The PDK used here is ASAP7 with modified .lib files: the timing, capacitance and power values were changed, while the .lef, .gds and wire RC files are unchanged. All results below are for the modified .lib, and differ from what the original PDK gives.

## src/rtl/fifo_pkg.sv

```systemverilog
`default_nettype none
// =============================================================================
// Module      : fifo_pkg
// Description : Shared widths and pointer/count types for the FIFO controller.
// Revision    : 1.0
// =============================================================================
package fifo_pkg;

    localparam int FIFO_ADDR_WIDTH = 4;
    localparam int FIFO_DEPTH      = 16;

    // Bit FIFO_ADDR_WIDTH is the wrap bit; lower bits address the array.
    typedef logic [FIFO_ADDR_WIDTH:0] fifo_ptr_t;
    typedef logic [FIFO_ADDR_WIDTH:0] fifo_cnt_t;

endpackage
`default_nettype wire

```

## src/rtl/fifo_ptr.sv

```systemverilog
`default_nettype none
// =============================================================================
// Module      : fifo_ptr
// Description : Wrap-bit pointer register, increments modulo 2*DEPTH when inc.
// Revision    : 1.0
// =============================================================================
module fifo_ptr
    import fifo_pkg::*;
(
    input  logic      clk,
    input  logic      rst,
    input  logic      inc,
    output fifo_ptr_t ptr
);

    always_ff @(posedge clk or posedge rst) begin
        if (rst) begin
            ptr <= '0;
        end else if (inc) begin
            ptr <= ptr + fifo_ptr_t'(1);
        end
    end

endmodule
`default_nettype wire

```

## src/rtl/fifo_ctrl.sv

```systemverilog
`default_nettype none
// =============================================================================
// Module      : fifo_ctrl
// Description : Pointer, strobe and status controller for a 16-entry FIFO.
//               Optional watermark flags: define FIFO_CTRL_WATERMARK_EN.
// Revision    : 1.0
// =============================================================================
module fifo_ctrl
    import fifo_pkg::*;
#(
    parameter int ADDR_WIDTH = FIFO_ADDR_WIDTH,
    parameter int DEPTH      = FIFO_DEPTH
`ifdef FIFO_CTRL_WATERMARK_EN
    ,
    parameter int AF_LEVEL   = 12,
    parameter int AE_LEVEL   = 4
`endif
) (
    input  logic                  clk,
    input  logic                  rst,
    input  logic                  wr_req,
    input  logic                  rd_req,
    output logic                  can_write,
    output logic                  can_read,
    output logic [ADDR_WIDTH-1:0] wr_ptr,
    output logic [ADDR_WIDTH-1:0] rd_ptr,
    output logic                  rd_valid,
    output logic                  full,
    output logic                  empty,
    output logic [ADDR_WIDTH:0]   count,
    output logic                  overflow,
    output logic                  underflow
`ifdef FIFO_CTRL_WATERMARK_EN
    ,
    output logic                  almost_full,
    output logic                  almost_empty
`endif
);

    fifo_ptr_t r_wr_q;
    fifo_ptr_t r_rd_q;
    fifo_cnt_t w_count;

    fifo_ptr u_wr_ptr (
        .clk (clk),
        .rst (rst),
        .inc (can_write),
        .ptr (r_wr_q)
    );

    fifo_ptr u_rd_ptr (
        .clk (clk),
        .rst (rst),
        .inc (can_read),
        .ptr (r_rd_q)
    );

    assign wr_ptr  = r_wr_q[ADDR_WIDTH-1:0];
    assign rd_ptr  = r_rd_q[ADDR_WIDTH-1:0];
    assign w_count = r_wr_q - r_rd_q;
    assign count   = w_count;
    assign empty   = (r_wr_q == r_rd_q);
    // Equal addresses with opposite wrap bits is exactly a difference of DEPTH.
    assign full    = (w_count == fifo_cnt_t'(DEPTH));

    // A pop frees the slot a simultaneous push needs when full; no fall-through when empty.
    assign can_read  = rd_req & ~empty;
    assign can_write = wr_req & (~full | can_read);

    always_ff @(posedge clk or posedge rst) begin
        if (rst) begin
            rd_valid  <= 1'b0;
            overflow  <= 1'b0;
            underflow <= 1'b0;
        end else begin
            rd_valid <= can_read;
            if (wr_req && !can_write) begin
                overflow <= 1'b1;
            end
            if (rd_req && empty) begin
                underflow <= 1'b1;
            end
        end
    end

`ifdef FIFO_CTRL_WATERMARK_EN
    fifo_cnt_t w_count_next;

    assign w_count_next = w_count + fifo_cnt_t'(can_write) - fifo_cnt_t'(can_read);

    always_ff @(posedge clk or posedge rst) begin
        if (rst) begin
            almost_full  <= 1'b0;
            almost_empty <= 1'b1;
        end else begin
            almost_full  <= (w_count_next >= fifo_cnt_t'(AF_LEVEL));
            almost_empty <= (w_count_next <= fifo_cnt_t'(AE_LEVEL));
        end
    end
`endif

endmodule
`default_nettype wire

```

## config.mk

```make
export PLATFORM = asap7
export DESIGN_NAME = fifo_ctrl
export DESIGN_NICKNAME = d
export VERILOG_FILES = /design/src/rtl/fifo_pkg.sv /design/src/rtl/fifo_ptr.sv /design/src/rtl/fifo_ctrl.sv
export SDC_FILE = /design/constraint.sdc
export NUM_CORES = 1
export LEC_CHECK = 0
export ABC_AREA = 1
export ABC_CLOCK_PERIOD_IN_PS = 261
export BC_NLDM_LIB_FILES = /design/modified/asap7sc7p5t_AO_RVT_FF_nldm_211120.lib /design/modified/asap7sc7p5t_INVBUF_RVT_FF_nldm_220122.lib /design/modified/asap7sc7p5t_OA_RVT_FF_nldm_211120.lib /design/modified/asap7sc7p5t_SIMPLE_RVT_FF_nldm_211120.lib /design/modified/asap7sc7p5t_SEQ_RVT_FF_nldm_220123.lib
export BUFFER_PORTS_ARGS = -buffer_cell BUFx2_ASAP7_75t_R
export CAP_MARGIN = 20
export CORE_UTILIZATION = 49
export CORNER = BC
export CTS_CLUSTER_SIZE = 25
export DETAILED_ROUTE_END_ITERATION = 8
export PLACE_DENSITY = 0.77
export SLEW_MARGIN = 20
export SYNTH_ARGS = -nofsm -noshare
export SYNTH_HDL_FRONTEND = slang
export SYNTH_SLANG_ARGS = --single-unit
```

## constraint.sdc

```tcl
# times in ps, capacitances in fF
create_clock -name clk -period 261 [get_ports clk]
set_clock_uncertainty 15 [all_clocks]
set_input_delay 26.1 -clock clk [delete_from_list [all_inputs] [get_ports clk]]
set_output_delay 26.1 -clock clk [all_outputs]
set_load 3 [all_outputs]
```

## asap7_excerpts/config.mk

```make
# Some lines of asap7/config.mk
# The design's config.mk overrides what is set with ?=.
export DONT_USE_CELLS          = *x1p*_ASAP7* *xp*_ASAP7*
export DONT_USE_CELLS          += SDF* ICG*
export MIN_ROUTING_LAYER       ?= M2
export MIN_CLK_ROUTING_LAYER   ?= M4
export MAX_ROUTING_LAYER       ?= M7
```

## asap7_excerpts/tech.lef

```lef
# Some lines of asap7/lef/asap7_tech_1x_201209.lef
LAYER M2
  TYPE ROUTING ;
  DIRECTION HORIZONTAL ;
  WIDTH 0.018 ;
  PITCH 0.045 0.036 ;
END M2
LAYER M3
  TYPE ROUTING ;
  DIRECTION VERTICAL ;
  PITCH 0.036 ;
  WIDTH 0.018 ;
END M3
LAYER M4
  TYPE ROUTING ;
  DIRECTION HORIZONTAL ;
  PITCH 0.048 ;
  WIDTH 0.024 ;
END M4
LAYER M5
  TYPE ROUTING ;
  DIRECTION VERTICAL ;
  PITCH 0.048 ;
  WIDTH 0.024 ;
END M5
LAYER M6
  TYPE ROUTING ;
  DIRECTION HORIZONTAL ;
  PITCH 0.064 ;
  WIDTH 0.032 ;
END M6
LAYER M7
  TYPE ROUTING ;
  DIRECTION VERTICAL ;
  PITCH 0.064 ;
  WIDTH 0.032 ;
  TYPE ROUTING ;
  DIRECTION VERTICAL ;
END M7
# Some lines of asap7/lef/asap7sc7p5t_28_R_1x_220121a.lef
SITE asap7sc7p5t
  CLASS CORE ;
  SIZE 0.054 BY 0.270 ;
END asap7sc7p5t
```

## asap7_excerpts/setRC.tcl

```tcl
# Some lines of asap7/setRC.tcl
# Resistance in kohm and capacitance in fF, per um of wire. Final timing uses extracted values instead.
set_layer_rc -layer M2 -resistance 4.62311E-02 -capacitance 1.84542E-01
set_layer_rc -layer M3 -resistance 3.63251E-02 -capacitance 1.53955E-01
set_layer_rc -layer M4 -resistance 2.03083E-02 -capacitance 1.89434E-01
set_layer_rc -layer M5 -resistance 1.93005E-02 -capacitance 1.71593E-01
set_layer_rc -layer M6 -resistance 1.18619E-02 -capacitance 1.76146E-01
set_layer_rc -layer M7 -resistance 1.25311E-02 -capacitance 1.47030E-01
set_wire_rc -signal -resistance 3.23151E-02 -capacitance 1.73323E-01
set_wire_rc -clock -resistance 5.13971E-02 -capacitance 1.44549E-01
```

## asap7_excerpts/modified/cells.lib

```liberty
/* modified .lib (not the original values) */
/* Excerpt of the modified library that the flow read. It holds, for a selection of cell families,
   the type with the most instances after synthesis of the first run. It also covers part of the
   worst setup path after synthesis of the first run. Delay tables are given for some arcs of that
   path, cut to the rows and columns near its slews and loads. Of an arc's conditions, only those
   that set its delay on the path are kept. The other tables are samples, cut to their first index
   points. All files have the units and conditions of the first. Everything else is left out. */
/* /design/modified/asap7sc7p5t_AO_RVT_FF_nldm_211120.lib (modified) */
library (asap7sc7p5t_AO_RVT_FF_nldm_211120) {
  delay_model : table_lookup;
  capacitive_load_unit (1,ff);
  leakage_power_unit : "1pW";
  time_unit : "1ps";
  voltage_unit : "1V";
  nom_voltage : 0.77;
  lu_table_template (delay_template_7x7_x1) {
    variable_1 : input_net_transition;
    variable_2 : total_output_net_capacitance;
  }
  cell (AOI21x1_ASAP7_75t_R) {
    area : 0.11664;
    leakage_power () {
      value : 113.918;
    }
    pin (Y) {
      direction : output;
      function : "(!A1 * !B) + (!A2 * !B)";
      timing () {
        related_pin : "A1";
        timing_sense : negative_unate;
        timing_type : combinational;
        cell_rise (delay_template_7x7_x1) {
          index_1 ("5, 10");
          index_2 ("0.36, 0.72, 1.44");
          values ( \
            "7.10209, 8.3352, 10.6847", \
            "8.22094, 9.59178, 11.982" \
          );
        }
      }
    }
    pin (A1) {
      direction : input;
      capacitance : 1.42576;
    }
    pin (A2) {
      direction : input;
      capacitance : 1.25324;
    }
    pin (B) {
      direction : input;
      capacitance : 1.42786;
    }
  }
}
/* /design/modified/asap7sc7p5t_INVBUF_RVT_FF_nldm_220122.lib (modified) */
library (asap7sc7p5t_INVBUF_RVT_FF_nldm_211120) {
  lu_table_template (delay_template_7x7_x1) {
    variable_1 : input_net_transition;
    variable_2 : total_output_net_capacitance;
  }
  cell (BUFx2_ASAP7_75t_R) {
    area : 0.0729;
    leakage_power () {
      value : 203.53;
    }
    pin (Y) {
      direction : output;
      function : "A";
      timing () {
        related_pin : "A";
        timing_sense : positive_unate;
        timing_type : combinational;
        cell_rise (delay_template_7x7_x1) {
          index_1 ("5, 10");
          index_2 ("1.44, 2.88");
          values ( \
            "14.1163, 16.6604", \
            "15.8125, 18.3501" \
          );
        }
      }
    }
    pin (A) {
      direction : input;
      capacitance : 0.582812;
    }
  }
  cell (INVx1_ASAP7_75t_R) {
    area : 0.04374;
    leakage_power () {
      value : 43.7057;
    }
    pin (Y) {
      direction : output;
      function : "!A";
      timing () {
        related_pin : "A";
        timing_sense : negative_unate;
        timing_type : combinational;
        cell_rise (delay_template_7x7_x1) {
          index_1 ("20, 40");
          index_2 ("2.88, 5.76, 11.52");
          values ( \
            "19.2892, 28.4135, 46.454", \
            "25.7288, 36.7303, 55.0568" \
          );
        }
      }
    }
    pin (A) {
      direction : input;
      capacitance : 0.581159;
    }
  }
}
/* /design/modified/asap7sc7p5t_OA_RVT_FF_nldm_211120.lib (modified) */
library (asap7sc7p5t_OA_RVT_FF_nldm_211120) {
  lu_table_template (delay_template_7x7_x1) {
    variable_1 : input_net_transition;
    variable_2 : total_output_net_capacitance;
  }
  cell (OAI22x1_ASAP7_75t_R) {
    area : 0.1458;
    leakage_power () {
      value : 286.986;
    }
    pin (Y) {
      direction : output;
      function : "(!A1 * !A2) + (!B1 * !B2)";
      timing () {
        related_pin : "A1";
        timing_sense : negative_unate;
        timing_type : combinational;
        cell_rise (delay_template_7x7_x1) {
          index_1 ("5, 10, 20");
          index_2 ("0.72, 1.44, 2.88");
          values ( \
            "10.5289, 13.3422, 18.7673", \
            "12.0837, 14.8888, 20.3804", \
            "14.3596, 17.6754, 23.6066" \
          );
        }
      }
    }
    pin (A1) {
      direction : input;
      capacitance : 1.10183;
    }
    pin (A2) {
      direction : input;
      capacitance : 1.22837;
    }
    pin (B1) {
      direction : input;
      capacitance : 1.01604;
    }
    pin (B2) {
      direction : input;
      capacitance : 1.14932;
    }
  }
}
/* /design/modified/asap7sc7p5t_SIMPLE_RVT_FF_nldm_211120.lib (modified) */
library (asap7sc7p5t_SIMPLE_RVT_FF_nldm_250407) {
  lu_table_template (delay_template_7x7) {
    variable_1 : input_net_transition;
    variable_2 : total_output_net_capacitance;
  }
  power_lut_template (power_template_7x7) {
    variable_1 : input_transition_time;
    variable_2 : total_output_net_capacitance;
  }
  cell (AND2x2_ASAP7_75t_R) {
    area : 0.08748;
    cell_leakage_power : 116.065;
    leakage_power () {
      value : 116.065;
    }
    pin (Y) {
      direction : output;
      function : "(A * B)";
      timing () {
        related_pin : "A";
        timing_sense : positive_unate;
        timing_type : combinational;
        cell_rise (delay_template_7x7) {
          index_1 ("5, 10");
          index_2 ("1.44, 2.88");
          values ( \
            "12.4608, 14.5945", \
            "13.2926, 15.4242" \
          );
        }
      }
    }
    pin (A) {
      direction : input;
      capacitance : 0.616424;
    }
    pin (B) {
      direction : input;
      capacitance : 0.628942;
    }
  }
  cell (FAx1_ASAP7_75t_R) {
    area : 0.20412;
    cell_leakage_power : 276.317;
    leakage_power () {
      value : 276.317;
    }
    pin (CON) {
      direction : output;
      function : "(!A * !B) + (!A * !CI) + (!B * !CI)";
      timing () {
        related_pin : "CI";
        timing_sense : negative_unate;
        timing_type : combinational;
        when : "(!A * B)";
        cell_rise (delay_template_7x7) {
          index_1 ("20, 40, 80");
          index_2 ("0.72, 1.44");
          values ( \
            "22.6572, 27.5583", \
            "29.0274, 34.9872", \
            "37.6099, 45.4259" \
          );
        }
      }
    }
    pin (SN) {
      direction : output;
      function : "(A * B * !CI) + (A * !B * CI) + (!A * B * CI) + (!A * !B * !CI)";
    }
    pin (A) {
      direction : input;
      capacitance : 2.45194;
    }
    pin (B) {
      direction : input;
      capacitance : 2.69038;
    }
    pin (CI) {
      direction : input;
      capacitance : 1.98155;
    }
  }
  cell (NAND2x1_ASAP7_75t_R) {
    area : 0.08748;
    cell_leakage_power : 126.329;
    leakage_power () {
      value : 126.329;
    }
    pin (Y) {
      direction : output;
      function : "(!A) + (!B)";
      timing () {
        related_pin : "A";
        timing_sense : negative_unate;
        timing_type : combinational;
        cell_rise (delay_template_7x7) {
          index_1 ("5, 10, 20");
          index_2 ("0.72, 1.44, 2.88");
          values ( \
            "11.0896, 13.9528, 19.5185", \
            "13.4334, 16.3137, 21.9173", \
            "17.5808, 21.008, 26.8325" \
          );
        }
      }
    }
    pin (A) {
      direction : input;
      capacitance : 1.13293;
    }
    pin (B) {
      direction : input;
      capacitance : 1.13458;
    }
  }
  cell (NOR2x1_ASAP7_75t_R) {
    area : 0.08748;
    cell_leakage_power : 93.122;
    leakage_power () {
      value : 93.122;
    }
    pin (Y) {
      direction : output;
      function : "(!A * !B)";
      timing () {
        related_pin : "A";
        timing_sense : negative_unate;
        timing_type : combinational;
        cell_fall (delay_template_7x7) {
          index_1 ("5, 10, 20, 40");
          index_2 ("0.72, 1.44, 2.88");
          values ( \
            "5.99122, 7.52578, 10.4872", \
            "7.28815, 8.83788, 11.8169", \
            "9.26091, 11.2254, 14.5202", \
            "11.921, 14.5062, 18.7881" \
          );
        }
      }
      internal_power () {
        related_pin : "B";
        rise_power (power_template_7x7) {
          index_1 ("5, 10, 20");
          index_2 ("0.72, 1.44");
          values ( \
            "0.536155, 0.548545", \
            "0.522379, 0.532654", \
            "0.519944, 0.525158" \
          );
        }
      }
    }
    pin (A) {
      direction : input;
      capacitance : 1.26375;
    }
    pin (B) {
      direction : input;
      capacitance : 1.28086;
    }
  }
  cell (OR2x2_ASAP7_75t_R) {
    area : 0.08748;
    cell_leakage_power : 227.482;
    leakage_power () {
      value : 227.482;
    }
    pin (Y) {
      direction : output;
      function : "(A) + (B)";
      timing () {
        related_pin : "A";
        timing_sense : positive_unate;
        timing_type : combinational;
        cell_rise (delay_template_7x7) {
          index_1 ("5, 10, 20");
          index_2 ("1.44, 2.88");
          values ( \
            "12.7125, 14.8087", \
            "14.1015, 16.1923", \
            "16.7195, 18.8102" \
          );
        }
      }
    }
    pin (A) {
      direction : input;
      capacitance : 0.643013;
    }
    pin (B) {
      direction : input;
      capacitance : 0.640687;
    }
  }
  cell (TIEHIx1_ASAP7_75t_R) {
    area : 0.04374;
    cell_leakage_power : 2.04104;
    leakage_power () {
      value : 2.04104;
    }
    pin (H) {
      direction : output;
      function : "1";
    }
  }
  cell (XOR2x2_ASAP7_75t_R) {
    area : 0.16038;
    cell_leakage_power : 310.708;
    leakage_power () {
      value : 310.708;
    }
    pin (Y) {
      direction : output;
      function : "(A * !B) + (!A * B)";
      timing () {
        related_pin : "A";
        timing_sense : non_unate;
        timing_type : combinational;
        cell_rise (delay_template_7x7) {
          index_1 ("5, 10, 20");
          index_2 ("1.44, 2.88, 5.76");
          values ( \
            "19.0114, 21.1391, 24.7611", \
            "20.2191, 22.3502, 25.9714", \
            "22.3193, 24.4522, 28.0757" \
          );
        }
      }
      internal_power () {
        related_pin : "B";
        rise_power (power_template_7x7) {
          index_1 ("5, 10");
          index_2 ("1.44, 2.88");
          values ( \
            "1.05016, 1.06113", \
            "1.04022, 1.0534" \
          );
        }
      }
    }
    pin (A) {
      direction : input;
      capacitance : 1.08545;
    }
    pin (B) {
      direction : input;
      capacitance : 1.1791;
    }
  }
}
/* /design/modified/asap7sc7p5t_SEQ_RVT_FF_nldm_220123.lib (modified) */
library (asap7sc7p5t_SEQ_RVT_FF_nldm_220123) {
  lu_table_template (delay_template_7x7) {
    variable_1 : input_net_transition;
    variable_2 : total_output_net_capacitance;
  }
  power_lut_template (passive_power_template_7x1) {
    variable_1 : input_transition_time;
  }
  cell (DFFASRHQNx1_ASAP7_75t_R) {
    area : 0.37908;
    leakage_power () {
      value : 470.957;
    }
    pin (QN) {
      direction : output;
      function : "IQN";
      timing () {
        related_pin : "CLK";
        timing_sense : non_unate;
        timing_type : rising_edge;
        cell_fall (delay_template_7x7) {
          index_1 ("5, 10, 20");
          index_2 ("2.88, 5.76");
          values ( \
            "49.0944, 59.2094", \
            "50.7092, 60.8211", \
            "53.6541, 63.7665" \
          );
        }
      }
    }
    pin (CLK) {
      direction : input;
      capacitance : 0.56353;
      internal_power () {
        when : "(!D * !RESETN * !SETN * !QN)";
        rise_power (passive_power_template_7x1) {
          index_1 ("5, 10, 20");
          values ( \
            "0.351225, 0.346143, 0.341221" \
          );
        }
      }
    }
    pin (D) {
      direction : input;
      capacitance : 0.69824;
    }
    pin (RESETN) {
      direction : input;
      capacitance : 0.899258;
    }
    pin (SETN) {
      direction : input;
      capacitance : 1.3042;
    }
    ff (IQN,IQNN) {
      clear : "!SETN";
      clocked_on : "CLK";
      next_state : "!D";
      preset : "!RESETN";
    }
  }
}
```

(results with the modified .lib)
* Word-level counts from Yosys, hierarchy flattened
Index checks and enable logic that the tools add are counted.
** Word-level totals
- Bits in registers :: 13
- Input bits :: 4
- Output and inout port bits :: 20
- Logic and storage cells :: 18
** Operators by class
- Add/subtract/negate cells :: 3
- Eq/ne operators :: 2
- Bitwise operators :: 5
- Reductions and logical operators :: 3
** Operator list (count)
- $add A5 B1 Y5 const B :: 2
- $eq A5 B5 Y1 :: 1
- $eq A5 B5 Y1 const B :: 1
- $sub A5 B5 Y5 :: 1
- $and A1 B1 Y1 :: 2
- $logic_and A1 B1 Y1 :: 2
- $not A1 Y1 :: 2
- $logic_not A1 Y1 :: 1
- $or A1 B1 Y1 :: 1

* Depth between registers and ports, before layout
Gate-level depths: netlist of the first run.
- Depth in word-level cells :: 7
- Mapped depth :: 12
- Gate-level depth less buffers :: 12

* Hierarchy
A second synthesis of the first run with hierarchy kept.
** Unflattened totals
- Cell total of the unflattened synthesis :: 94
- Area, all modules :: 13.239 µm²
** By module, submodules not included
- fifo_ptr :: instances 2, cells each 23, area each 3.878 µm², seq. area each 1.895 µm²
- fifo_ctrl :: instances 1, cells each 48, area each 5.482 µm², seq. area each 1.137 µm²

* Worst setup path before layout of the first run
No wires, ideal clock.
- Path kind :: register to register
- Start point :: register u_wr_ptr.ptr[0]
- End point :: register u_wr_ptr.ptr[2]
- Setup time :: 15.3 ps
- Arrival :: 242.1 ps
- Required time :: 230.7 ps
- Path slack :: -11.4 ps
- Cell stages (with the launch flop) :: 12
- Path buffers :: 0
- Period minus slack after synthesis :: 272.4 ps
- Cells stage by stage :: DFFASRHQNx1 -> INVx1 -> NOR2x1 -> FAx1 -> INVx1 -> NOR2x1 -> NOR2x1 -> NOR2x1 -> XOR2x2 -> NOR3x2 -> NOR2x1 -> XOR2x2
** On the way
- Longest elaborated chain between the ends :: 5
- Elaborated cells on any way between the ends :: 9
- Classes of those cells :: add/sub (2); eq/ne (2); bitwise (5)
** Ends and longest elaborated chain
- start: declaration :: RTL line fifo_ptr.sv:13 : output fifo_ptr_t ptr
- start signal: assignment :: RTL line fifo_ptr.sv:20 : ptr <= ptr + fifo_ptr_t'(1);
- $sub A5 B5 Y5 or $eq A5 B5 Y1 (tied branches) :: RTL line fifo_ctrl.sv:60, fifo_ctrl.sv:62
- $eq A5 B5 Y1 or $not A1 Y1 (tied branches) :: RTL line fifo_ctrl.sv:64, fifo_ctrl.sv:67
- $not A1 Y1 or $and A1 B1 Y1 (tied branches) :: RTL line fifo_ctrl.sv:68, fifo_ctrl.sv:67
- $or A1 B1 Y1 :: RTL line fifo_ctrl.sv:68 : assign can_write = wr_req & (~full | can_read);
- $and A1 B1 Y1 :: RTL line fifo_ctrl.sv:68
Several ways; a longest one is shown, not always the timed one.
A chain may end at the register's enable or synchronous reset.

* Worst setup path after layout of the first run
- Start point :: register u_wr_ptr.ptr[0]
- End point :: output port can_write
** On the way
- Longest elaborated chain between the ends :: 5
- Elaborated cells on any way between the ends :: 8
- Classes of those cells :: add/sub (1); eq/ne (2); bitwise (5)
** Ends and longest elaborated chain
- $sub A5 B5 Y5 or $eq A5 B5 Y1 (tied branches) :: RTL line fifo_ctrl.sv:60, fifo_ctrl.sv:62
- $eq A5 B5 Y1 or $not A1 Y1 (tied branches) :: RTL line fifo_ctrl.sv:64, fifo_ctrl.sv:67
- $not A1 Y1 or $and A1 B1 Y1 (tied branches) :: RTL line fifo_ctrl.sv:68, fifo_ctrl.sv:67
- $or A1 B1 Y1 * :: RTL line fifo_ctrl.sv:68
- $and A1 B1 Y1 * :: RTL line fifo_ctrl.sv:68
- end: declaration :: RTL line fifo_ctrl.sv:23 : output logic can_write,
Every way passes the cells marked *; elsewhere a longest branch is shown, timed or not.

* The excerpt's cells in the synthesized netlist of the first run
** Instances and area
- INVx1 :: count 19, total area 0.831 µm²
- NOR2x1 :: count 18, total area 1.575 µm²
- XOR2x2 :: count 14, total area 2.245 µm²
- DFFASRHQNx1 :: count 13, total area 4.928 µm²
- BUFx2 :: count 8, total area 0.583 µm²
- AND2x2 :: count 4, total area 0.350 µm²
- AOI21x1 :: count 2, total area 0.233 µm²
- NAND2x1 :: count 2, total area 0.175 µm²
- FAx1 :: count 1, total area 0.204 µm²
- OAI22x1 :: count 1, total area 0.146 µm²
- OR2x2 :: count 1, total area 0.087 µm²
- TIEHIx1 :: count 1, total area 0.044 µm²
- types not in the excerpt (10) :: count 19, total area 2.420 µm²
- total :: count 103, total area 13.822 µm²

* Slew, load and delay along the worst setup path after synthesis of the first run
No wires, ideal clock.
** Launch
- Path kind :: register to register
- Clock arrival at the launching flip-flop :: 0.0 ps
** Arc by arc
- DFFASRHQNx1 :: pins CLK->QN, transitions rise->fall, input slew 0.0 ps, output load 4.28 fF, cell delay 52.4 ps, arrival at the output 52.4 ps
- INVx1 :: pins A->Y, transitions fall->rise, input slew 35.1 ps, output load 3.71 fF, cell delay 27.2 ps, arrival at the output 79.6 ps
- NOR2x1 :: pins B->Y, transitions rise->fall, input slew 35.5 ps, output load 3.25 fF, cell delay 17.3 ps, arrival at the output 96.9 ps
- FAx1 :: pins CI->CON, transitions fall->rise, input slew 22.3 ps, output load 0.58 fF, cell delay 22.4 ps, arrival at the output 119.3 ps
- INVx1 :: pins A->Y, transitions rise->fall, input slew 35.7 ps, output load 2.44 fF, cell delay 19.3 ps, arrival at the output 138.7 ps
- NOR2x1 :: pins A->Y, transitions fall->rise, input slew 23.9 ps, output load 1.22 fF, cell delay 10.2 ps, arrival at the output 148.8 ps
- NOR2x1 :: pins A->Y, transitions rise->fall, input slew 11.3 ps, output load 1.28 fF, cell delay 8.8 ps, arrival at the output 157.6 ps
- NOR2x1 :: pins B->Y, transitions fall->rise, input slew 10.0 ps, output load 1.00 fF, cell delay 7.0 ps, arrival at the output 164.6 ps
- XOR2x2 :: pins A->Y, transitions rise->rise, input slew 9.1 ps, output load 5.23 fF, cell delay 25.1 ps, arrival at the output 189.7 ps
- NOR3x2 :: pins A->Y, transitions rise->fall, input slew 16.1 ps, output load 9.33 fF, cell delay 17.2 ps, arrival at the output 206.9 ps
- NOR2x1 :: pins B->Y, transitions fall->rise, input slew 31.1 ps, output load 2.22 fF, cell delay 14.2 ps, arrival at the output 221.1 ps
- XOR2x2 :: pins A->Y, transitions rise->rise, input slew 18.7 ps, output load 0.70 fF, cell delay 21.0 ps, arrival at the output 242.1 ps
** At the end point
- Arrival :: 242.1 ps
- Required time :: 230.7 ps
- Path slack :: -11.4 ps

(results with the modified .lib)
==> qor.yml, run 1 <==
use_m4_pct: 1.79
layoutNonFillerInstCount: 188
initial_core_util_pct: 51.4
endpoint: "can_write"
crit_path_max_incr_delay_ps: 50
antenna_left: 0
cp-start-kind: "flip-flop"
drc_errors: 0
path_clk_slew_ps: 20
cts_buffers: 3
fmax_mhz: 3590
drv_cap: 0
htree_levels: 1
drt_iter0_drc: 5
place_ws_ps: 4.11
grt_pass1_vias: 899
cts_buffer_depth: 2
synth.avg_cell_area_um2: 0.134
crit_fanout: 3
core_um2: 26.9
cp_num_cells: 11
io_buffers: 23
syn_to_final_growth_pct: 32.1
violations: "setup timing"
rows: 19
hold_path.class: "in -> reg"
synth-seq-cells: 13
max_slew_margin_pct: 66.7
yosys.cell_types.count: 22
grt-busiest-layer: "M3"
setup.worst_path.start: "u_wr_ptr.ptr[0]"
setup_viol: 5
r2r_start: "u_wr_ptr.ptr[0]"
period_needed_ps: 278
gr-total-overflow: 0
fin_ws_ps: -17.3
final.setup.tns_ps: -47.0
worst-path-buf-inv: 3
firstDrtPassIters: 2
fillers: 137
crit_family: "simple AND/OR/NAND/NOR gates"
r2r-end: "u_wr_ptr.ptr[4]"
cts_root_buf: "BUFx2"
diodes: 0
drv_slew: 0
cts.sinks: 13
fin_nets: 156
drive_gt1_share_pct: 50.7
wl_um: 222
worstSetupPathType: "reg -> out"
fin_crit_sh_pct: 107
wire_per_inst_um: 1.18
dp_hpwl_um: 189
rsz0062_at_grt: "true"
seq_area_frac_synth_pct: 35.7
yosys_warnings: 1
dp.cells: 175
hold_path_startpoint: "rd_req"
crit_required_ps: 220
syn_inst: 103
r2r_setup_slack_ps: -10
place_congestion: 0.474
grt.total_usage_pct: 5.85
worst-r2r-cell-count: 13
num_io_pins: 24
outcome: "finished with violations"
grt_max_degree: 14
crit_arrival_ps: 237
die_area_um2: 53.5
fp.dieH_um: 7.31
crit_chain: "INVx2, NOR2x1, FAx1, INVx1, NOR2x1, NOR2x1, NOR2x1, XOR2x2, NOR3x2, NOR2x2, BUFx6f"
insertion_delay_ps: 34
viasPerCell: 4.57
netlist_area_um2: 13.8
cp_common_cell: "NOR2x1"
hold_viol: 0
grt_pass1_wl_um: 381
cts_tree: "done"
slowest_stage: "DFFASRHQNx1"
globalRoutem2Util_pct: 11.2
worstMarginPinSlew_ps: 106
fp.dieW_um: 7.31
vias: 860
gr-usage-m3_pct: 11.7
critPathCaptureType: "output port"
[final cells by class]
type | instances | area, um^2 | area share [%]
tie | 13 | 0.569 | 3.12
multi-input combinational | 57 | 7.06 | 38.7
clock inverter | 1 | 0.0437 | 0.240
sequential | 13 | 4.93 | 27.0
tap | 38 | 1.11 | 6.07
clock buffer | 3 | 0.219 | 1.20
inverter | 23 | 1.08 | 5.91
timing repair buffer | 40 | 3.25 | 17.8
[layout by cell type (no fill, tap or decap)]
cell / n
NOR3x2: 1
XNOR2x2: 2
INVx2: 5
NOR2x1: 18
XOR2x1: 1
XOR2x2: 14
BUFx4f: 1
INVx1: 19
BUFx6f: 1
AOI21x1: 2
NOR2x2: 5
NAND2x1: 2
AND2x2: 4
AND3x2: 1
OAI22x1: 1
BUFx3: 15
TIEHIx1: 13
FAx1: 1
NOR3x1: 1
AO21x1: 1
OR2x2: 1
AND3x1: 2
BUFx2: 26
DFFASRHQNx1: 13
[cell families (layout without fill, tap and decap cells)]
family          count (synthesis)  count (layout)  share of synthesized area, %
compound gates                  4               4                          3.38
xor+xnor                       17              17                          19.8
fa+ha+maj                       1               1                          1.48
buf+inv                        32              67                          13.0
flops                          13              13                          35.7
other cells                     1              13                         0.316
simple gates                   35              35                          26.4
[worst min-delay path by stage]
| stage | end | slack, ps | cells after the start |
|---|---|---|---|
| 6_report | underflow | 5 | 4 |
| 5_1_grt | underflow | 5 | 4 |
| 4_1_cts | underflow | 4 | 4 |
| 3_5_place_dp | underflow | 31 | 3 |
| 3_3_place_gp | underflow | 30 | 3 |
| 2_1_floorplan | overflow | 14 | 2 |
[registers in the layout (all words and copies together), names as in the netlist]
signal	cells
underflow	1
overflow	1
u_rd_ptr.ptr	5
rd_valid	1
u_wr_ptr.ptr	5
[tightest hold or removal path, delay by kind of cell]
family,cells,cell delay (ps)
buffers and inverters,3,34
AO/OA/AOI/OAI,1,9
[per-layer routing]
layer	share of wire [%]	wire [um]
M6	0	0
M3	49	108
M4	8.1	18
M7	0	0
M2	36	79
M5	7.2	16
[repair_timing]
item / CTS / global route
setup buffers: 5 / 1
hold endpoints to repair: 15 / 0
pin swaps: 4 / 3
resized for setup: 6 / 0
setup endpoints to repair: 4 / 8
hold buffers: 3 / 0
[per-stage QoR]
stage / area [um^2] / utilization [%] / hold WS, ps
after CTS: 18.2 / 67.6 / 4.25
after detailed placement: 17.1 / 63.7 / 31.0
final: 18.3 / 67.9 / 4.69
after floorplan: 14.4 / - / 13.6
after global placement: 17.1 / 63.7 / 30.2
after global routing: 18.3 / 67.9 / 5.34
[synthesized netlist by cell type]
cell	instances	area, um^2
INVx1	19	0.831
NOR2x1	18	1.57
XOR2x2	14	2.25
DFFASRHQNx1	13	4.93
BUFx2	8	0.583
NOR2x2	5	0.729
AND2x2	4	0.350
INVx2	4	0.233
AND3x1	2	0.175
AOI21x1	2	0.233
NAND2x1	2	0.175
XNOR2x2	2	0.321
AND3x2	1	0.102
AO21x1	1	0.0875
BUFx6f	1	0.146
FAx1	1	0.204
NOR3x1	1	0.160
NOR3x2	1	0.292
OAI22x1	1	0.146
OR2x2	1	0.0875
TIEHIx1	1	0.0437
XOR2x1	1	0.175
Power of run 1 is not shown: default switching activity piles up to over one toggle a cycle in this logic, so the estimate is an artifact.
==> inputs of run 2 (changes only) <==
--- a/config.mk
+++ b/config.mk
@@ -10,12 +10,13 @@
 export BC_NLDM_LIB_FILES = /design/modified/asap7sc7p5t_AO_RVT_FF_nldm_211120.lib /design/modified/asap7sc7p5t_INVBUF_RVT_FF_nldm_220122.lib /design/modified/asap7sc7p5t_OA_RVT_FF_nldm_211120.lib /design/modified/asap7sc7p5t_SIMPLE_RVT_FF_nldm_211120.lib /design/modified/asap7sc7p5t_SEQ_RVT_FF_nldm_220123.lib
 export BUFFER_PORTS_ARGS = -buffer_cell BUFx2_ASAP7_75t_R
 export CAP_MARGIN = 20
-export CORE_UTILIZATION = 49
+export CORE_UTILIZATION = 50
 export CORNER = BC
+export CTS_BUF_LIST = BUFx4_ASAP7_75t_R
 export CTS_CLUSTER_SIZE = 25
 export DETAILED_ROUTE_END_ITERATION = 8
-export PLACE_DENSITY = 0.77
-export SLEW_MARGIN = 20
+export PLACE_DENSITY = 0.78
+export SKIP_CTS_REPAIR_TIMING = 1
 export SYNTH_ARGS = -nofsm -noshare
 export SYNTH_HDL_FRONTEND = slang
 export SYNTH_SLANG_ARGS = --single-unit
(results with the modified .lib)
==> run 2 against run 1 <==
  * The run still ends with setup timing unresolved
  * Register-to-register slack got worse by 3 ps
  * Sequential share of layout area fell by 0.19 points
  * Via count rose by 6.0%
  * Wire length rose by 7.2%
  * Design area rose by 0.72%
  * Core utilization rose by 1.2 points
  * Clock-buffer cell count did not move
  * Global-route usage fell by 0.075 points
  * Critical path depth did not move
  * Fmax fell by 4.4%
  * Setup slack got worse by 13 ps
  * Cell count did not move
  * Critical path type unchanged
==> qor.yml, run 2 (synthesized netlist as in run 1, its figures left out) <==
setup.worst_path.start: "u_wr_ptr.ptr[0]"
dp_hpwl_um: 194  # +2.6%
drive_gt1_share_pct: 50.7  # unchanged
r2r_setup_slack_ps: -13  # -3 ps
core_um2: 26.6  # -1.0%
worstMarginPinSlew_ps: 107  # +0.587 ps
violations: "setup timing"
crit_required_ps: 220  # about the same
drc_errors: 0  # unchanged
cts_root_buf: "BUFx4"
gr-total-overflow: 0  # unchanged
cts_buffer_depth: 2  # unchanged
worst-r2r-cell-count: 13  # unchanged
hold_path.class: "in -> reg"
final_common_cell: "BUFx2"
io_buffers: 23  # unchanged
cts_buffers: 3  # unchanged
critPathCaptureType: "output port"
fp.dieH_um: 7.26  # -0.74%
cts.sinks: 13  # unchanged
drv_cap: 0  # unchanged
slowest_stage: "DFFASRHQNx1"
hold_viol: 0  # unchanged
grt_max_degree: 14  # unchanged
grt_pass1_wl_um: 371  # -2.6%
firstDrtPassIters: 2  # unchanged
wl_um: 238  # +7.2%
max_slew_margin_pct: 66.6  # -0.18 points
whs_ps: 0.184  # -4.50 ps
hold_path_depth: 4  # unchanged
fmax_mhz: 3430  # -4.4%
final.setup.tns_ps: -81.3  # -34.3 ps
grt_pass1_vias: 913  # +1.6%
htree_levels: 1  # unchanged
crit_arrival_ps: 250  # +13 ps
fin_util_pct: 69.1  # +1.2 points
outcome: "finished with violations"
worstSetupPathType: "reg -> out"
fp.dieW_um: 7.26  # -0.74%
crit_fanout: 3  # unchanged
place_congestion: 0.480  # +1.1%
hold_path_startpoint: "rd_req"
crit_path_max_incr_delay_ps: 48  # -3 ps
r2r-end: "u_wr_ptr.ptr[4]"
grt.total_usage_pct: 5.77  # -0.075 points
vias: 912  # +6.0%
fin_ws_ps: -30.3  # -13.0 ps
fin_nets: 156  # unchanged
setup_viol: 7  # +2
period_needed_ps: 291  # +13.0 ps
r2r_start: "u_wr_ptr.ptr[0]"
cp_common_cell: "NOR2x1"
reg_top3: "u_rd_ptr.ptr: 5 flops, u_wr_ptr.ptr: 5 flops"
cts_tree: "done"
worstHoldEndpoint: "underflow"
insertion_delay_ps: 41  # +6 ps
place_ws_ps: 4.04  # -0.0751 ps
num_io_pins: 24  # unchanged
syn_to_final_growth_pct: 33.0
drt_iter0_drc: 21  # +16
fin_crit_sh_pct: 112  # +5.0 points
initial_core_util_pct: 52.0  # +0.54 points
wire_per_inst_um: 1.27  # +7.2%
viasPerCell: 4.85  # +6.0%
cp-start-kind: "flip-flop"
rows: 19  # unchanged
drv_slew: 0  # unchanged
rsz0062_at_grt: "true"
final_cell_mix: "BUFx2 (22), INVx1 (19), NOR2x1 (18), BUFx3 (16), XOR2x2 (14)"
crit_chain: "INVx2, NOR2x1, FAx1, INVx1, NOR2x1, NOR2x1, NOR2x1, XOR2x2, NOR3x2, NOR2x2, BUFx6f"
antenna_left: 0  # unchanged
path_clk_slew_ps: 14  # -6 ps
diodes: 0  # unchanged
die_area_um2: 52.7  # -1.5%
-- run 2: cell types whose count changed in the layout (fill, tap and decap cells not counted) --
| cell | change |
|---|---|
| BUFx2 | -4 |
| BUFx3 | +1 |
| BUFx4 | +3 |
| BUFx4f | -1 |
| BUFx6f | +1 |
-- run 2: final cells by class --
type / count / area [um^2]
clock buffers: 3 / 0.306
clock inverters: 1 / 0.0437
fillers: 168 / 8.21
inverters: 23 / 1.08
multi-input cells: 57 / 7.06
flip-flops and latches: 13 / 4.93
well taps: 38 / 1.11
tie cells: 13 / 0.569
repair buffers: 40 / 3.30
-- run 2: stage by stage --
step                      instance area (um^2)  instances
after floorplan                           14.4        115
after global placement                    17.1        175
after detailed placement                  17.1        175
after CTS                                 17.5        179
after global routing                      18.4        188
final                                     18.4        188
-- run 2: worst max path at each step --
stage                 endpoint  slack (ps)  depth (start not counted)
2_1_floorplan  u_wr_ptr.ptr[2]          -3                         11
3_3_place_gp   u_wr_ptr.ptr[4]           8                         12
3_5_place_dp   u_wr_ptr.ptr[4]           4                         12
4_1_cts              can_write         -40                         11
5_1_grt              can_write         -39                         11
6_report             can_write         -30                         11
-- run 2: per-layer routing --
metal	global-route usage, %	wire length (um)
M2	9.93	76
M3	13.0	133
M4	1.95	13
M5	3.16	15
M6	0	0
M7	0	0
-- run 2: worst max-delay path: cells and delay by family, from the launching register on --
family        cells  cell delay, ps
xor+xnor          1              26
simple gates      6              63
buf+inv           3              46
fa+ha+maj         1              24
flops             1              48
Power of run 2 is left out for the same reason.
